==> src/rtl/clock_pkg.sv <==
// rtl/clock_pkg.sv - shared time-of-day types, limits and 12-hour conversion
package clock_pkg;

    localparam int SEC_MAX  = 59;
    localparam int MIN_MAX  = 59;
    localparam int HOUR_MAX = 23;
    localparam int HOUR_W   = 5;
    localparam int MS_W     = 6;

    typedef struct packed {
        logic [HOUR_W-1:0] h;
        logic [MS_W-1:0]   m;
        logic [MS_W-1:0]   s;
    } time_t;

    // Returns {display_hours, pm} for a 24-hour internal hour.
    function automatic logic [HOUR_W:0] to_12h(input logic [HOUR_W-1:0] h);
        logic [HOUR_W-1:0] hh;
        logic              pm;
        pm = (h >= HOUR_W'(12));
        if (h == '0) begin
            hh = HOUR_W'(12);
        end else if (h > HOUR_W'(12)) begin
            hh = h - HOUR_W'(12);
        end else begin
            hh = h;
        end
        return {hh, pm};
    endfunction

endpackage

==> src/rtl/clock_timekeeper_if.sv <==
// rtl/clock_timekeeper_if.sv - control, load, alarm and display bundle of the timekeeper
interface clock_timekeeper_if;
    import clock_pkg::*;

    logic              run;
    logic              set_en;
    logic [HOUR_W-1:0] set_hours;
    logic [MS_W-1:0]   set_minutes;
    logic [MS_W-1:0]   set_seconds;
    logic              alarm_wr;
    logic [HOUR_W-1:0] alarm_hours;
    logic [MS_W-1:0]   alarm_minutes;
    logic              alarm_en;
    logic              mode_12h;
    logic [MS_W-1:0]   seconds;
    logic [MS_W-1:0]   minutes;
    logic [HOUR_W-1:0] hours;
    logic              pm;
    logic              sec_tick;
    logic              day_wrap;
    logic              alarm_hit;
    logic              set_err;

    modport master (
        output run, set_en, set_hours, set_minutes, set_seconds,
               alarm_wr, alarm_hours, alarm_minutes, alarm_en, mode_12h,
        input  seconds, minutes, hours, pm, sec_tick, day_wrap, alarm_hit, set_err
    );

    modport slave (
        input  run, set_en, set_hours, set_minutes, set_seconds,
               alarm_wr, alarm_hours, alarm_minutes, alarm_en, mode_12h,
        output seconds, minutes, hours, pm, sec_tick, day_wrap, alarm_hit, set_err
    );

endinterface

==> src/rtl/tick_prescaler.sv <==
// rtl/tick_prescaler.sv - divides the tick clock down to one advance strobe per second
module tick_prescaler #(
    parameter int TICKS_PER_SEC = 1
) (
    input  logic Clk_1sec,
    input  logic reset,
    input  logic run,
    input  logic clr,
    output logic adv
);

    localparam int PRE_W = (TICKS_PER_SEC > 1) ? $clog2(TICKS_PER_SEC) : 1;
    localparam logic [PRE_W-1:0] TERM = PRE_W'(TICKS_PER_SEC - 1);

    logic [PRE_W-1:0] cnt;

    // A clear (time load) suppresses the advance that would otherwise fire this cycle.
    assign adv = run && !clr && (cnt == TERM);

    always_ff @(posedge Clk_1sec) begin
        if (reset || clr) begin
            cnt <= '0;
        end else if (run) begin
            cnt <= adv ? '0 : cnt + PRE_W'(1);
        end
    end

endmodule

==> src/rtl/clock_timekeeper.sv <==
// rtl/clock_timekeeper.sv - time-of-day counter with validated load, alarm compare and 12/24-hour display
module clock_timekeeper
    import clock_pkg::*;
#(
    parameter int TICKS_PER_SEC = 1
) (
    input  logic Clk_1sec,
    input  logic reset,
    clock_timekeeper_if.slave bus
);

    time_t             t;
    time_t             t_next;
    logic [HOUR_W-1:0] al_h;
    logic [MS_W-1:0]   al_m;
    logic              adv;
    logic              set_ok;
    logic              al_ok;
    logic              load;
    logic              last_sec;
    logic              sec_tick_r;
    logic              day_wrap_r;
    logic              alarm_hit_r;
    logic              set_err_r;
    logic [HOUR_W-1:0] h12;
    logic              pm12;

    assign set_ok = (bus.set_hours   <= HOUR_W'(HOUR_MAX)) &&
                    (bus.set_minutes <= MS_W'(MIN_MAX)) &&
                    (bus.set_seconds <= MS_W'(SEC_MAX));
    assign al_ok  = (bus.alarm_hours   <= HOUR_W'(HOUR_MAX)) &&
                    (bus.alarm_minutes <= MS_W'(MIN_MAX));
    assign load   = bus.set_en && set_ok;

    tick_prescaler #(.TICKS_PER_SEC(TICKS_PER_SEC)) u_prescaler (
        .Clk_1sec (Clk_1sec),
        .reset    (reset),
        .run      (bus.run),
        .clr      (load),
        .adv      (adv)
    );

    assign last_sec = (t.h == HOUR_W'(HOUR_MAX)) && (t.m == MS_W'(MIN_MAX)) &&
                      (t.s == MS_W'(SEC_MAX));

    always_comb begin
        t_next = t;
        if (t.s != MS_W'(SEC_MAX)) begin
            t_next.s = t.s + MS_W'(1);
        end else begin
            t_next.s = '0;
            if (t.m != MS_W'(MIN_MAX)) begin
                t_next.m = t.m + MS_W'(1);
            end else begin
                t_next.m = '0;
                t_next.h = (t.h == HOUR_W'(HOUR_MAX)) ? '0 : t.h + HOUR_W'(1);
            end
        end
    end

    // Alarm compare uses the alarm registers as they stood before this edge.
    always_ff @(posedge Clk_1sec) begin
        if (reset) begin
            t           <= '0;
            al_h        <= '0;
            al_m        <= '0;
            sec_tick_r  <= 1'b0;
            day_wrap_r  <= 1'b0;
            alarm_hit_r <= 1'b0;
            set_err_r   <= 1'b0;
        end else begin
            sec_tick_r  <= 1'b0;
            day_wrap_r  <= 1'b0;
            alarm_hit_r <= 1'b0;
            set_err_r   <= (bus.set_en && !set_ok) || (bus.alarm_wr && !al_ok);
            if (load) begin
                t <= '{h: bus.set_hours, m: bus.set_minutes, s: bus.set_seconds};
            end else if (adv) begin
                t           <= t_next;
                sec_tick_r  <= 1'b1;
                day_wrap_r  <= last_sec;
                alarm_hit_r <= bus.alarm_en && (t_next.s == '0) &&
                               (t_next.h == al_h) && (t_next.m == al_m);
            end
            if (bus.alarm_wr && al_ok) begin
                al_h <= bus.alarm_hours;
                al_m <= bus.alarm_minutes;
            end
        end
    end

    assign {h12, pm12}   = to_12h(t.h);
    assign bus.seconds   = t.s;
    assign bus.minutes   = t.m;
    assign bus.hours     = bus.mode_12h ? h12 : t.h;
    assign bus.pm        = pm12;
    assign bus.sec_tick  = sec_tick_r;
    assign bus.day_wrap  = day_wrap_r;
    assign bus.alarm_hit = alarm_hit_r;
    assign bus.set_err   = set_err_r;

endmodule

==> src/flat_wrapper.sv <==
// flat-port wrapper written by rule: the top's interface ports become plain ports
module clock_timekeeper_flat import clock_pkg::*;
#(
    parameter int TICKS_PER_SEC = 1
)
  (Clk_1sec, reset, bus_run, bus_set_en, bus_set_hours, bus_set_minutes, bus_set_seconds, bus_alarm_wr, bus_alarm_hours, bus_alarm_minutes, bus_alarm_en, bus_mode_12h, bus_seconds, bus_minutes, bus_hours, bus_pm, bus_sec_tick, bus_day_wrap, bus_alarm_hit, bus_set_err);
  clock_timekeeper_if bus_i ();
  input  logic Clk_1sec;
  input  logic reset;
  input wire logic [$bits(bus_i.run)-1:0] bus_run;
  input wire logic [$bits(bus_i.set_en)-1:0] bus_set_en;
  input wire logic [$bits(bus_i.set_hours)-1:0] bus_set_hours;
  input wire logic [$bits(bus_i.set_minutes)-1:0] bus_set_minutes;
  input wire logic [$bits(bus_i.set_seconds)-1:0] bus_set_seconds;
  input wire logic [$bits(bus_i.alarm_wr)-1:0] bus_alarm_wr;
  input wire logic [$bits(bus_i.alarm_hours)-1:0] bus_alarm_hours;
  input wire logic [$bits(bus_i.alarm_minutes)-1:0] bus_alarm_minutes;
  input wire logic [$bits(bus_i.alarm_en)-1:0] bus_alarm_en;
  input wire logic [$bits(bus_i.mode_12h)-1:0] bus_mode_12h;
  output wire logic [$bits(bus_i.seconds)-1:0] bus_seconds;
  output wire logic [$bits(bus_i.minutes)-1:0] bus_minutes;
  output wire logic [$bits(bus_i.hours)-1:0] bus_hours;
  output wire logic [$bits(bus_i.pm)-1:0] bus_pm;
  output wire logic [$bits(bus_i.sec_tick)-1:0] bus_sec_tick;
  output wire logic [$bits(bus_i.day_wrap)-1:0] bus_day_wrap;
  output wire logic [$bits(bus_i.alarm_hit)-1:0] bus_alarm_hit;
  output wire logic [$bits(bus_i.set_err)-1:0] bus_set_err;
  assign bus_i.run = bus_run;
  assign bus_i.set_en = bus_set_en;
  assign bus_i.set_hours = bus_set_hours;
  assign bus_i.set_minutes = bus_set_minutes;
  assign bus_i.set_seconds = bus_set_seconds;
  assign bus_i.alarm_wr = bus_alarm_wr;
  assign bus_i.alarm_hours = bus_alarm_hours;
  assign bus_i.alarm_minutes = bus_alarm_minutes;
  assign bus_i.alarm_en = bus_alarm_en;
  assign bus_i.mode_12h = bus_mode_12h;
  assign bus_seconds = bus_i.seconds;
  assign bus_minutes = bus_i.minutes;
  assign bus_hours = bus_i.hours;
  assign bus_pm = bus_i.pm;
  assign bus_sec_tick = bus_i.sec_tick;
  assign bus_day_wrap = bus_i.day_wrap;
  assign bus_alarm_hit = bus_i.alarm_hit;
  assign bus_set_err = bus_i.set_err;
  clock_timekeeper #(.TICKS_PER_SEC(TICKS_PER_SEC)) u_core (.Clk_1sec(Clk_1sec), .reset(reset), .bus(bus_i));
endmodule
==> config.mk <==
export PLATFORM = ihp-sg13g2
export DESIGN_NAME = clock_timekeeper_flat
export DESIGN_NICKNAME = d
export VERILOG_FILES = /design/src/rtl/clock_pkg.sv /design/src/rtl/clock_timekeeper_if.sv /design/src/rtl/tick_prescaler.sv /design/src/rtl/clock_timekeeper.sv /design/src/flat_wrapper.sv
export SDC_FILE = /design/constraint.sdc
export NUM_CORES = 1
export LEC_CHECK = 0
export ABC_AREA = 1
export BUFFER_PORTS_ARGS = -buffer_cell sg13g2_buf_2
export CAP_MARGIN = 20
export CELL_PAD_IN_SITES_DETAIL_PLACEMENT = 0
export CELL_PAD_IN_SITES_GLOBAL_PLACEMENT = 1
export CORE_AREA = 18 18 159 92
export DETAILED_ROUTE_END_ITERATION = 8
export DIE_AREA = 0 0 177 110
export HOLD_SLACK_MARGIN = 0.08
export MAX_ROUTING_LAYER = Metal4
export PLACE_DENSITY = 0.89
export SLEW_MARGIN = 15
export SYNTH_ARGS = -nofsm -noshare
export SYNTH_HDL_FRONTEND = slang
export SYNTH_HIERARCHICAL = 1
export SYNTH_SLANG_ARGS = --single-unit
==> constraint.sdc <==
create_clock -name Clk_1sec -period 2.5 [get_ports Clk_1sec]
set_input_delay 0.625 -clock Clk_1sec [delete_from_list [all_inputs] [get_ports Clk_1sec]]
set_output_delay 0.625 -clock Clk_1sec [all_outputs]
set_load 0.01 [all_outputs]
==> results.cfg <==
[synthesis]
ys_seq_elements = 33
ys_seq_area_frac = 0.404
synth_cell_type_count = 28
netlist_area_sq_um = 4000
synth_top_flop_cell = dfrbpq_1
synthTopCellsByArea = dfrbpq_1 40%, nand2_1 12%, nand3_1 5.9%, a21oi_1 5.7%, o21ai_1 5.7%
syn_inst = 319
yosys_warnings = 5
synthTopCellsByCount = 65 x nand2_1, 36 x inv_1, 33 x dfrbpq_1
synth_area_per_cell_sq_um = 12.5
yosys.area.top_type = dfrbpq_1
synth.most_common_cell = nand2_1
synth_top_area_share = 0.404

[setup_path]
arrival_ns = 1.98
r2r-start = u_core/bus.seconds[0]$_SDFFE_PP0P_
cp-start-kind = input pin
cp_max_fo = 6
startpoint = bus_set_hours[3]
worstSetupPathType = input pin to register
required_ns = 2.54
cp-end-kind = register

[grt]
grt_pass1_wl_um = 14800
grt_antenna_before_repair = 0
overflow = 0
grt_use_total = 0.0945
grt_max_degree = 9
grt_pass1_vias = 2388

[sta]
final.setup.tns_ns = 0
setup_viol = 0
finClkSkew_ns = 0.00244
hold_viol_final = 0
tightest_slew_ns = 0.287
slew_headroom = 0.886
drv_fanout = 0
slew_violations = 0
fin_crit_ns = 1.93
period_share = 0.772
grt_setup_unrepaired = false
fmax_mhz = 518

[final_layout]
n_antenna_cell = 0
drive_gt1_frac = 0.198
area_growth_pct = 22.2
final_nets = 439
fin_util = 0.484

[die]
die_h_um = 110
die_w_um = 177
io_pins = 57
taps = 0
initial_core_util = 0.396
rows = 19
die_area_sq_um = 19500
core_area_sq_um = 10100

[hold_path]
hp-class = register to register
hp-start = u_core/u_prescaler/cnt$_SDFFE_PP0P_

[route]
drc = 0
postRouteWirelength_um = 9290
via_count = 2174
first_pass_iters = 4
wl_per_cell_um = 22.7
drt_iter0_drc = 119
ant_nets = 0
vias_per_cell = 5.32

[cts]
cts_resized = 0
cts_buffers = 9
clock_sinks = 33
clock_latency_ns = 0.17
path_clk_slew_ns = 0.03
postCtsSetupRepairBufs = 0
cts-root-buf = buf_8
cts_max_path_buffers = 2
cts_tree = built
cts.htree.levels = 3
cts_hold_buf = 0

[placement]
port_buffers = 56
place_congestion = 0.641
hpwl_um = 7770

[power_and_ir_drop]
leakagePower_uw = 0.342
vdd_drop_max_mv = 2.24
cellPowerDensity_nw_per_um2 = 283

[job]
maxCapViolCount = 0

[run_status]
outcome = finished, final reports clean
state kept, by name (all words and copies together) (netlist names):
signal,cells
u_core/al_h,5
u_core/al_m,6
u_core/bus.alarm_hit,1
u_core/bus.day_wrap,1
u_core/bus.minutes,6
u_core/bus.sec_tick,1
u_core/bus.seconds,6
u_core/bus.set_err,1
u_core/t,5
u_core/u_prescaler/cnt,1
layer usage:
layer   GRT usage  up-vias  routed length, um
Metal4          0        0                 41
Metal3      0.133       18               5060
Metal2      0.139      958               4190
Metal5          -        -                  0
Metal1          -     1198                  -
critical path, cell delays in order:
cell and delay (ns):
buf_2 0.06, nand2_1 0.06, nor2b_1 0.12, nand3_1 0.24
inv_2 0.12, nor3_2 0.08, nor2_1 0.25, buf_2 0.19
inv_1 0.05, nor2_1 0.06, o21ai_1 0.07, o21ai_1 0.05
cell usage in the layout (no fill, tap or decap):
cell      count
nor2b_1       7
nand2_1      65
dfrbpq_1     33
buf_8         9
nor2_2        3
a21oi_1      25
nor2_1       21
nand3b_1      1
nor3_1        7
tiehi        33
nand2_2       4
a22oi_1      12
inv_2         3
nor4_1        1
buf_2        58
nand3_1      26
inv_1        43
and3_1        1
buf_1         9
o21ai_1      25
a221oi_1      4
a21o_1        1
or2_1         1
xnor2_1       6
nand4_1       2
nand2b_1      5
nor3_2        1
inv_4         2
nand2b_2      1
report_power, final:
group,internal (uW),switching (uW)
logic,69.2,99.1
clock network,272,164
registers,755,21.2
metrics by stage:
step	cell area, sq um	power, uW	hold slack (ns)	setup slack, ns	instances
global route	4890	1440	0.311	0.442	409
detailed placement	4640	949	0.289	0.447	393
finish	4890	1380	0.303	0.569	409
CTS	4890	1390	0.298	0.627	409
global placement	4640	945	0.287	0.483	393
floorplan	4220	882	0.267	0.489	350
final timing paths:
| check | to | slack [ns] | cells after the start |
|---|---|---|---|
| worst max-delay path | u_core/bus.minutes[5]$_SDFFE_PP0P_ | 0.57 | 12 |
| worst min-delay path | u_core/u_prescaler/cnt$_SDFFE_PP0P_ | 0.30 | 2 |
| worst max register to register | u_core/bus.alarm_hit$_SDFF_PP0_ | 0.90 | 10 |
| worst min register to register | u_core/u_prescaler/cnt$_SDFFE_PP0P_ | 0.30 | 2 |
final cells by class:
cell class | instances | area [sq um]
fillers | 641 | 5210
multi-input cells | 219 | 1950
flip-flops and latches | 33 | 1620
repair buffers | 67 | 591
inverters | 41 | 240
tie cells | 33 | 240
clock buffers | 9 | 212
clock inverters | 7 | 38.1
cells by family (layout without fill, tap and decap cells):
group                     after synthesis  in the layout  share of synthesized area
and+or+nand+nor                       146            146                      0.302
AOI/OAI and AO/OA                      67             67                      0.164
buffers and inverters                  65            124                      0.104
DFF                                    33             33                      0.404
xor gates and xnor gates                6              6                     0.0218
other                                   2             33                    0.00363
(Power assumes the default switching activity.)
